File: config.mk
export PLATFORM = ihp-sg13g2
export DESIGN_NAME = ex_operand_stage
export DESIGN_NICKNAME = d
export VERILOG_FILES = /design/src/rtl/ex_operand_stage_pkg.sv /design/src/rtl/ex_operand_stage_forward_unit.sv /design/src/rtl/ex_operand_stage.sv
export SDC_FILE = /design/constraint.sdc
export NUM_CORES = 1
export LEC_CHECK = 0
export BUFFER_PORTS_ARGS = -buffer_cell sg13g2_buf_2
export CAP_MARGIN = 20
export CORE_MARGIN = 18
export CORE_UTILIZATION = 49
export DETAILED_ROUTE_END_ITERATION = 7
export PLACE_DENSITY = 0.82
export SETUP_SLACK_MARGIN = 0.05
export SLEW_MARGIN = 20
export SYNTH_ARGS = -nofsm -noshare
export SYNTH_HDL_FRONTEND = slang
export SYNTH_HIERARCHICAL = 1
export SYNTH_SLANG_ARGS = --single-unit
File: constraint.sdc
create_clock -name clk -period 1.58 [get_ports clk]
set_clock_uncertainty 0.15 [all_clocks]
set_input_delay 0.158 -clock clk [delete_from_list [all_inputs] [get_ports clk]]
set_output_delay 0.158 -clock clk [all_outputs]
set_load 0.05 [all_outputs]
File: src/rtl/ex_operand_stage_pkg.sv
// Shared types for the ID/EX operand stage: forwarding select, the ID/EX
// register layout and the saturating counter helper.
package ex_operand_stage_pkg;

  localparam int DATA_W  = 32;
  localparam int OP_W    = 4;
  localparam int RADDR_W = 5;

  localparam logic [OP_W-1:0] ALU_ADD = 4'b0011;

  typedef enum logic [1:0] {
    FWD_NONE  = 2'd0,
    FWD_EXMEM = 2'd1,
    FWD_MEMWB = 2'd2
  } fwd_sel_t;

  typedef struct packed {
    logic               valid;
    logic [DATA_W-1:0]  pc;
    logic [DATA_W-1:0]  rs1_data;
    logic [DATA_W-1:0]  rs2_data;
    logic [DATA_W-1:0]  imm;
    logic [RADDR_W-1:0] rs1;
    logic [RADDR_W-1:0] rs2;
    logic [RADDR_W-1:0] rd;
    logic [OP_W-1:0]    alu_op;
    logic               alu_src;
    logic               reg_write;
    logic               mem_read;
    logic               mem_write;
  } id_ex_t;

  function automatic logic [31:0] sat_inc(input logic [31:0] v);
    return (&v) ? v : v + 32'd1;
  endfunction

endpackage

File: src/rtl/ex_operand_stage_forward_unit.sv
// Per-operand RAW bypass select: EX/MEM beats MEM/WB, x0 is never bypassed.
module forward_unit
  import ex_operand_stage_pkg::*;
#(
  parameter int DATA_WIDTH     = 32,
  parameter int REG_ADDR_WIDTH = 5
) (
  input  logic [REG_ADDR_WIDTH-1:0] rs,
  input  logic [DATA_WIDTH-1:0]     rs_data,
  input  logic                      exmem_reg_write,
  input  logic [REG_ADDR_WIDTH-1:0] exmem_rd,
  input  logic [DATA_WIDTH-1:0]     exmem_result,
  input  logic                      memwb_reg_write,
  input  logic [REG_ADDR_WIDTH-1:0] memwb_rd,
  input  logic [DATA_WIDTH-1:0]     memwb_result,
  output fwd_sel_t                  sel,
  output logic [DATA_WIDTH-1:0]     data
);

  logic rs_nz;
  assign rs_nz = (rs != '0);

  always_comb begin
    sel = FWD_NONE;
    if (rs_nz && exmem_reg_write && (exmem_rd == rs))
      sel = FWD_EXMEM;
    else if (rs_nz && memwb_reg_write && (memwb_rd == rs))
      sel = FWD_MEMWB;
  end

  always_comb begin
    data = rs_data;
    case (sel)
      FWD_EXMEM: data = exmem_result;
      FWD_MEMWB: data = memwb_result;
      default:   data = rs_data;
    endcase
  end

endmodule

File: src/rtl/ex_operand_stage.sv
// ID/EX pipeline register with stall/bubble control, operand forwarding into
// the ALU, and load-use hazard detection for the pipeline controller.
module ex_operand_stage
  import ex_operand_stage_pkg::*;
#(
  parameter int DATA_WIDTH     = DATA_W,
  parameter int OPCODE_LENGTH  = OP_W,
  parameter int REG_ADDR_WIDTH = RADDR_W
) (
  input  logic                      clk,
  input  logic                      reset,
  input  logic                      id_valid,
  input  logic [DATA_WIDTH-1:0]     id_pc,
  input  logic [DATA_WIDTH-1:0]     id_rs1_data,
  input  logic [DATA_WIDTH-1:0]     id_rs2_data,
  input  logic [DATA_WIDTH-1:0]     id_imm,
  input  logic [REG_ADDR_WIDTH-1:0] id_rs1,
  input  logic [REG_ADDR_WIDTH-1:0] id_rs2,
  input  logic [REG_ADDR_WIDTH-1:0] id_rd,
  input  logic [OPCODE_LENGTH-1:0]  id_alu_op,
  input  logic                      id_alu_src,
  input  logic                      id_reg_write,
  input  logic                      id_mem_read,
  input  logic                      id_mem_write,
  input  logic                      stall,
  input  logic                      flush,
  input  logic                      exmem_reg_write,
  input  logic [REG_ADDR_WIDTH-1:0] exmem_rd,
  input  logic [DATA_WIDTH-1:0]     exmem_result,
  input  logic                      memwb_reg_write,
  input  logic [REG_ADDR_WIDTH-1:0] memwb_rd,
  input  logic [DATA_WIDTH-1:0]     memwb_result,
  output logic [DATA_WIDTH-1:0]     SrcA,
  output logic [DATA_WIDTH-1:0]     SrcB,
  output logic [OPCODE_LENGTH-1:0]  Operation,
  output logic [DATA_WIDTH-1:0]     ex_store_data,
  output logic [DATA_WIDTH-1:0]     ex_pc,
  output logic [REG_ADDR_WIDTH-1:0] ex_rd,
  output logic                      ex_valid,
  output logic                      ex_reg_write,
  output logic                      ex_mem_read,
  output logic                      ex_mem_write,
  output logic                      load_use_hazard,
  output logic [31:0]               bubble_count
);

  id_ex_t      ex_q, load_d, bub_d;
  logic [31:0] bubble_cnt_q;
  logic        bubble;

  assign load_use_hazard = ex_q.valid & ex_q.mem_read & (ex_q.rd != '0) & id_valid &
                           ((ex_q.rd == id_rs1) | (ex_q.rd == id_rs2));
  assign bubble = flush | load_use_hazard;

  always_comb begin
    load_d           = '0;
    load_d.valid     = id_valid;
    load_d.pc        = id_pc;
    load_d.rs1_data  = id_rs1_data;
    load_d.rs2_data  = id_rs2_data;
    load_d.imm       = id_imm;
    load_d.rs1       = id_rs1;
    load_d.rs2       = id_rs2;
    load_d.rd        = id_rd;
    load_d.alu_op    = id_alu_op;
    load_d.alu_src   = id_alu_src;
    load_d.reg_write = id_reg_write;
    load_d.mem_read  = id_mem_read;
    load_d.mem_write = id_mem_write;
  end

  // A bubble keeps the PC so the EX slot still reports where it sits in the stream.
  always_comb begin
    bub_d    = '0;
    bub_d.pc = ex_q.pc;
  end

  always_ff @(posedge clk) begin
    if (reset) begin
      ex_q         <= '0;
      bubble_cnt_q <= '0;
    end else if (!stall) begin
      if (bubble) begin
        ex_q         <= bub_d;
        bubble_cnt_q <= sat_inc(bubble_cnt_q);
      end else begin
        ex_q <= load_d;
      end
    end
  end

  logic [1:0][REG_ADDR_WIDTH-1:0] ex_rs;
  logic [1:0][DATA_WIDTH-1:0]     ex_rs_data;
  logic [1:0][DATA_WIDTH-1:0]     fwd_data;
  fwd_sel_t                       fwd_sel [2];

  assign ex_rs[0]      = ex_q.rs1;
  assign ex_rs[1]      = ex_q.rs2;
  assign ex_rs_data[0] = ex_q.rs1_data;
  assign ex_rs_data[1] = ex_q.rs2_data;

  for (genvar i = 0; i < 2; i++) begin : g_fwd
    forward_unit #(
      .DATA_WIDTH     (DATA_WIDTH),
      .REG_ADDR_WIDTH (REG_ADDR_WIDTH)
    ) u_fwd (
      .rs              (ex_rs[i]),
      .rs_data         (ex_rs_data[i]),
      .exmem_reg_write (exmem_reg_write),
      .exmem_rd        (exmem_rd),
      .exmem_result    (exmem_result),
      .memwb_reg_write (memwb_reg_write),
      .memwb_rd        (memwb_rd),
      .memwb_result    (memwb_result),
      .sel             (fwd_sel[i]),
      .data            (fwd_data[i])
    );
  end

  assign SrcA          = fwd_data[0];
  assign SrcB          = ex_q.alu_src ? ex_q.imm : fwd_data[1];
  assign ex_store_data = fwd_data[1];
  assign Operation     = ex_q.alu_op;
  assign ex_pc         = ex_q.pc;
  assign ex_rd         = ex_q.rd;
  assign ex_valid      = ex_q.valid;
  assign ex_reg_write  = ex_q.reg_write;
  assign ex_mem_read   = ex_q.mem_read;
  assign ex_mem_write  = ex_q.mem_write;
  assign bubble_count  = bubble_cnt_q;

endmodule

# Yosys cells after proc, flatten, opt, wreduce, memory -nomap -nowiden
# Index checks and enable logic that the tools add are counted.
# op_classes
n_reduce_logical,14
n_eq_ne,10
addsub,1
n_bitwise,9
mux,8
# ops
op,count
2-to-1 mux 152 bit,1
case mux 32 bit (2 select lines),2
adder 32 x 1 -> 32 bit (second input constant),1
2-to-1 mux 32 bit,1
AND reduction 32 bit,1
== test 5 bit,6
nonzero test 5 bit,3
logical AND 1 bit,8
2-to-1 mux 2 bit,4
bitwise AND 1 bit,4
== test 2 x 1 -> 1 bit (second input constant),2
== test 2 bit (second input constant),2
inverter 1 bit,3
AND reduction 3 bit,1
OR 1 bit,2
AND reduction 2 bit,1
# totals
out_inout_bits,174
elab_cells,56
register_bits,184
in_bits,232

# Longest topological paths before layout
# Gate-level depths: netlist of the first run.
# logic_depth
ltp_word,8
depth_mapped,10
depth_no_buf,6

# Hierarchy
# Netlist of the first run, hierarchy kept.
# by_module_without_submodules
mod,seq_area_each_um2,n_inst,cells_each,area_per_inst_um2
ex_operand_stage,9013.9,1,1067,17013.6
forward_unit,0.0,2,281,2608.5

# Least setup slack after synthesis of the first run
# OpenSTA, ideal clock, no wires.
# synth_timing
path_type,register to output
start,register ex_q[17] (netlist name)
end,output SrcB[10]
required_time_ps,1272
path_stages_with_launch,8
arrival_time_ps,1589
path_slack_ps,-317
path_cell_list,dfrbpq_1 > nor4_1 > a221oi_1 > buf_2 > buf_1 > a21o_1 > a22oi_1 > mux2_1
# synth_between
elab_chain_len,8
word_cells_on_any_way,13
# synth_rtl
element,line,text
start: declaration,ex_operand_stage.sv:47,"id_ex_t ex_q, load_d, bub_d;"
start signal: assignment,ex_operand_stage.sv:84,ex_q <= bub_d;
start signal: assignment,ex_operand_stage.sv:87,ex_q <= load_d;
nonzero test 5 bit,ex_operand_stage_forward_unit.sv:21,assign rs_nz = (rs != '0);
logical AND 1 bit (2 in series),ex_operand_stage_forward_unit.sv:27,else if (rs_nz && memwb_reg_write && (memwb_rd == rs))
2-to-1 mux 2 bit,ex_operand_stage_forward_unit.sv:27,
2-to-1 mux 2 bit *,ex_operand_stage_forward_unit.sv:25,if (rs_nz && exmem_reg_write && (exmem_rd == rs))
== test 2 bit or == test 2 x 1 -> 1 bit (tied branches),ex_operand_stage_forward_unit.sv:33,case (sel)
case mux 32 bit (2 select lines) *,ex_operand_stage_forward_unit.sv:33,
named net ex_store_data[10],ex_operand_stage.sv:36,"output logic [DATA_WIDTH-1:0] ex_store_data,"
2-to-1 mux 32 bit *,ex_operand_stage.sv:121,assign SrcB = ex_q.alu_src ? ex_q.imm : fwd_data[1];
end: declaration,ex_operand_stage.sv:34,"output logic [DATA_WIDTH-1:0] SrcB,"
# The timed path passes the listed nets; every way through them passes the cells marked *.

# Final worst setup path of the first run
# layout_timing
start,register ex_q[15] (netlist name)
end,output SrcB[7]
# layout_between
elab_chain_len,8
word_cells_on_any_way,13
# layout_rtl
element,line
nonzero test 5 bit,ex_operand_stage_forward_unit.sv:21
logical AND 1 bit (2 in series),ex_operand_stage_forward_unit.sv:27
2-to-1 mux 2 bit,ex_operand_stage_forward_unit.sv:27
2-to-1 mux 2 bit *,ex_operand_stage_forward_unit.sv:25
== test 2 bit or == test 2 x 1 -> 1 bit (tied branches),ex_operand_stage_forward_unit.sv:33
case mux 32 bit (2 select lines) *,ex_operand_stage_forward_unit.sv:33
2-to-1 mux 32 bit *,ex_operand_stage.sv:121
# Mark *: on every way between the ends. The rest lies on a longest branch, timed or not.

==> out/metrics.yaml, run 1 <==
numCtsBuffers: 49
slew_headroom: 0.8732
grt_setup_unrepaired: "yes"
syn_avg_cell_area_um2: 13.67
cts-root-buf: "buf_8"
p_total_uw: 14220
place.gp.congestion: 0.6323
io_pins: 406
critPathRequiredTime_ps: 1270
place_ws_ps: -326.8
cts.path.max_buffers: 3
taps: 0
wirelength_metal2_mm: 45.22
layout_commonest_cell: "buf_2"
htree_levels: 5
port_buffers: 405
start_util: 0.4933
mostFrequentLayoutCells: "buf_2, inv_1, buf_8"
critPathLaunchType: "register"
yosysWarnings: 5
status: "finished, violations left"
finalSetupViolCount: 281
clk_latency_ps: 380
drc: 0
gr-usage-all-layers: 0.1794
fp.dieW_um: 248.9
max_stage_delay_ps: 260
cts_tree: "built"
worst_slack_ps: -722.8
drv_cap: 0
path_class: "reg -> out"
ant_nets: 0
antenna_found_initial: 0
clk_pin_slew_worst_paths_ps: 40
hp-class: "in -> reg"
grt_max_degree: 17
diodes: 0
grt_overflow: 0
num-fill-cells: 1200
coreArea_um2: 45010
viasPerCell: 6.623
period_needed_ps: 2303
drv_fanout: 1
placed_area_um2: 29500
routed_wl_mm: 101.1
dr_wl_metal4_mm: 18.52
first_iter_violations: 2188
violations: "max-fanout violations, negative setup slack"
fp.dieH_um: 248.9
hold_ws_ps: 134.8
dr_wl_metal3_mm: 36.63
slowest_stage: "a22oi_1"
wl_per_cell_um: 37.44
timing.final.crit_share: 1.457
worst_slew_pin_slew_ps: 318.0
syn-instance-count: 1625
cp.arrival_ps: 1990
finalNetCount: 2924
dieArea_um2: 61940
hpwlAfterDp_mm: 57.36
cp_max_fo: 8
num_vias: 17880
drtPass1Iterations: 7
timing.fmax_ghz: 0.4342
grt_pass1_vias: 15720
cp_cell_sequence: "or2_1, a221oi_1, buf_2, buf_8, buf_16, buf_2, a22oi_1, a22oi_1, mux2_2, buf_8"
power_density_nw_per_um2: 365.4
syn_area_um2: 22210
slew_violations: 0
grt_pass1_wl_mm: 124.9
hold_violations: 0
vdd_drop_max_mv: 8.145
areaGrowthSynthToFinish_pct: 75.31
cellLeakagePower_uw: 0.9029
end_kind: "output port"
stdcell_area_um2: 38930
finalSetupTns_ps: -75370
drive_gt1_frac: 0.3256
floorplan.rows: 56
cts_num_sinks: 184
where the power goes:
part / total [uW] / internal, uW / switching [uW]
Combinational: 2880 / 1470 / 1410
Clock: 4780 / 3040 / 1740
Sequential: 6570 / 6490 / 81.3
Total: 14200 / 11000 / 3220
metrics by stage:
stage	std cells	util
3_5_place_dp	2390	0.6553
6_report	2700	0.8649
5_1_grt	2700	0.8649
4_1_cts	2648	0.8141
3_3_place_gp	2389	0.6552
2_1_floorplan	1808	-
worst paths after layout:
check	start	end	slack [ps]	depth (start not counted)
worst max-delay path	ex_q[15]	SrcB[7]	-720	10
worst min-delay path	stall	ex_q[17]	130	5
worst max register to register	bubble_count[3]	bubble_count[29]	-350	10
worst min register to register	ex_q[94]	ex_q[94]	210	3
worst max-delay path: cells and delay by family (launching register included):
| family | cells | cell delay (ps) |
|---|---|---|
| AO/OA/AOI/OAI | 3 | 560 |
| buffers and inverters | 5 | 520 |
| flip-flops | 1 | 210 |
| multiplexers | 1 | 220 |
| AND/OR/NAND/NOR | 1 | 110 |
what timing repair did:
| action | 4_1_cts | 5_1_grt |
|---|---|---|
| cloned | 0 | 0 |
| pin swaps | 120 | 128 |
| resized for setup | 371 | 210 |
| hold buffers | 153 | 0 |
| setup buffers | 48 | 60 |
| hold endpoints to repair | 153 | 0 |
| setup endpoints to repair | 266 | 281 |
routing by layer:
metal,part of all wire,track usage
Metal2,0.45,0.4571
Metal3,0.36,0.2375
Metal4,0.18,0.05208
Metal5,0.0072,0.0006720
sequential cells by signal (all words and copies together) (netlist names):
| register | cells |
|---|---|
| ex_mem_read | 1 |
| ex_q | 107 |
| bubble_count | 32 |
| ex_valid | 1 |
| ex_mem_write | 1 |
| ex_rd | 5 |
| ex_pc | 32 |
| Operation | 4 |
| ex_reg_write | 1 |
area by class of cell:
cell class	count	area, um2	area share
tie cells	184	1335	0.03430
inverters	273	1486	0.03817
clock inverters	8	43.55	0.001119
repair buffers	1008	14560	0.3740
flip-flops and latches	184	9063	0.2328
clock buffers	51	1519	0.03901
multi-input cells	992	10920	0.2806
Power figures use the tool's default switching activity.
==> inputs of run 2 (changes only) <==
- ABC_AREA: unset -> 1
- CAP_MARGIN: 20 -> unset
- CORE_UTILIZATION: 49 -> 47
==> run 2 against run 1 <==
  * The run still ends with max-fanout violations, negative setup slack unresolved
  * Die area is 8.3% lower
  * Global-route usage is 1.3 points higher
  * Clock power hardly changed
  * First-iteration DRC count is 17% higher
  * Register-to-register slack worse by 550 ps
  * Sequential share of layout area is 2.4 points higher
  * Flip-flop and latch count stayed put
  * Core utilization is 0.79 points higher
  * Non-clock buffer count is 52 lower
  * Worst setup slack worse by 180 ps
  * Hold slack worse by 40 ps
  * Combinational power is 21% lower
  * Highest routed layer unchanged
==> out/metrics.yaml, run 2 <==
timing.final.crit_share: 1.573  # +0.1152
max_stage_delay_ps: 230  # -30 ps
end_kind: "register"
grt_setup_unrepaired: "yes"
slew_violations: 0  # unchanged
taps: 0  # unchanged
fin_util: 0.8728  # +0.007939
drc: 0  # unchanged
drive_gt1_frac: 0.3743  # +0.04875
cp_cell_sequence: "nand2_2, nor3_2, nand4_1, nor3_2, nand4_1, nor3_2, nand4_1, nor3_2, nand4_1, nor3_2, nand3_1, buf_4, buf_16, buf_1, nand2_2, nand2_2, nor2b_2"
clk_latency_ps: 380  # about the same
htree_levels: 5  # unchanged
largest_reg_flops: 107  # unchanged
period_needed_ps: 2485  # +182.0 ps
r2r-start: "bubble_count[1]"
cts-root-buf: "buf_8"
hold_ws_ps: 94.75  # -40.06 ps
fp.dieH_um: 238.3  # -4.3%
min_from: "flush"
hp-class: "in -> reg"
routed_wl_mm: 99.46  # -1.6%
whs_endpoint: "bubble_count[27]"
grt_pass1_vias: 14370  # -8.6%
slowest_stage: "nand4_1"
finalSetupViolCount: 278  # -1.1%
cp_max_fo: 5  # -3
regMostFlops: "ex_q"
areaGrowthSynthToFinish_pct: 83.29
path_common_cell: "nor3_2"
viasPerCell: 6.972  # +5.3%
drtPass1Iterations: 5  # -2
cts_num_sinks: 184  # unchanged
p_total_uw: 13690  # -3.8%
timing.fmax_ghz: 0.4024  # -7.3%
place.gp.congestion: 0.6074  # -3.9%
hold_path_depth: 6  # +1
cellLeakagePower_uw: 0.8369  # -7.3%
grt_overflow: 0  # unchanged
cts.path.max_buffers: 3  # unchanged
yosysWarnings: 5  # unchanged
cts_tree: "built"
hpwlAfterDp_mm: 47.69  # -17%
violations: "max-fanout violations, negative setup slack"
mostFrequentLayoutCells: "buf_2, buf_8, nand3_1"
cp.arrival_ps: 2590  # +600 ps
syn_avg_cell_area_um2: 14.86  # +8.8%
clk_pin_slew_worst_paths_ps: 30  # about the same
finalNetCount: 2576  # -12%
first_iter_violations: 2561  # +17%
grt_pass1_wl_mm: 121.6  # -2.7%
syn_area_um2: 19230  # -13%
wl_per_cell_um: 42.29  # +13%
start_util: 0.4762  # -0.01716
r2r-end: "bubble_count[3]"
reg2reg_setup_slack_ps: -900  # -550 ps
dieArea_um2: 56780  # -8.3%
port_buffers: 405  # unchanged
drv_cap: 0  # unchanged
power_density_nw_per_um2: 388.2  # +6.3%
path_class: "reg -> reg"
vdd_drop_max_mv: 8.843  # +8.6%
slew_headroom: 0.8734  # about the same
worst_slew_pin_slew_ps: 317.5  # -0.4849 ps
num_vias: 16400  # -8.3%
layout_commonest_cell: "buf_2"
gr-usage-all-layers: 0.1920  # +0.01263
io_pins: 406  # unchanged
hold_violations: 0  # unchanged
syn-instance-count: 1294  # -20%
numCtsBuffers: 49  # unchanged
critPathRequiredTime_ps: 1690  # +420 ps
grt_max_degree: 17  # unchanged
ant_nets: 0  # unchanged
coreArea_um2: 40390  # -10%
drv_fanout: 1  # unchanged
r2r_cells: 17  # +7
critPathLaunchType: "register"
worst_slack_ps: -904.9  # -182.0 ps
fp.dieW_um: 238.3  # -4.3%
status: "finished, violations left"
floorplan.rows: 53  # -5.4%
antenna_found_initial: 1  # +1
## run 2: where the power goes
group	internal, uW	switching (uW)
logic	1050	1240
clock network	3030	1750
registers	6520	104
total	10600	3090
## run 2: how the worst max path moves through the flow
stage,cells after the start,end,from
floorplan,17,bubble_count[21],bubble_count[0]
global placement,16,bubble_count[11],bubble_count[2]
detailed placement,16,bubble_count[11],bubble_count[1]
CTS,17,bubble_count[17],bubble_count[1]
global route,17,bubble_count[3],bubble_count[1]
finish,17,bubble_count[3],bubble_count[1]
## run 2: cell type report
class | count | area, um2
timing repair buffer | 956 | 14020
sequential | 184 | 9047
multi-input combinational | 883 | 8758
fill | 922 | 5137
clock buffer | 50 | 1511
tie | 184 | 1335
inverter | 86 | 533.4
clock inverter | 8 | 43.55
antenna | 1 | 5.443
## run 2: critical path: cells and delay by family, from the launching register on
kind                   cells  cell delay (ps)
flip-flops                 1              180
AND/OR/NAND/NOR           14             1750
buffers and inverters      3              290
## run 2: repair_timing
action / in CTS / in global routing
gates resized for setup: 390 / 263
hold buffers: 154 / 0
hold endpoints to repair: 153 / 0
setup buffers: 68 / 83
pin swaps: 86 / 118
endpoints found under the setup margin: 275 / 281
## run 2: per-stage QoR
step           cells  TNS (ps)  cell area [um2]  worst slack [ps]
2_1_floorplan   1477    -35290            20750             -1030
3_3_place_gp    2031    -23310            25490            -725.4
6_report        2352    -93350            35250            -904.9
4_1_cts         2299    -54110            33000            -734.5
3_5_place_dp    2031    -33530            25490            -864.1
5_1_grt         2352   -112740            35250             -1056
## run 2: routing by layer
metal	routed length (um)	GRT usage	up-vias
Metal5	1226	0.0006606	-
Metal4	22290	0.08406	183
Metal3	35570	0.2394	2233
Metal1	-	-	6439
Metal2	40380	0.4813	7543
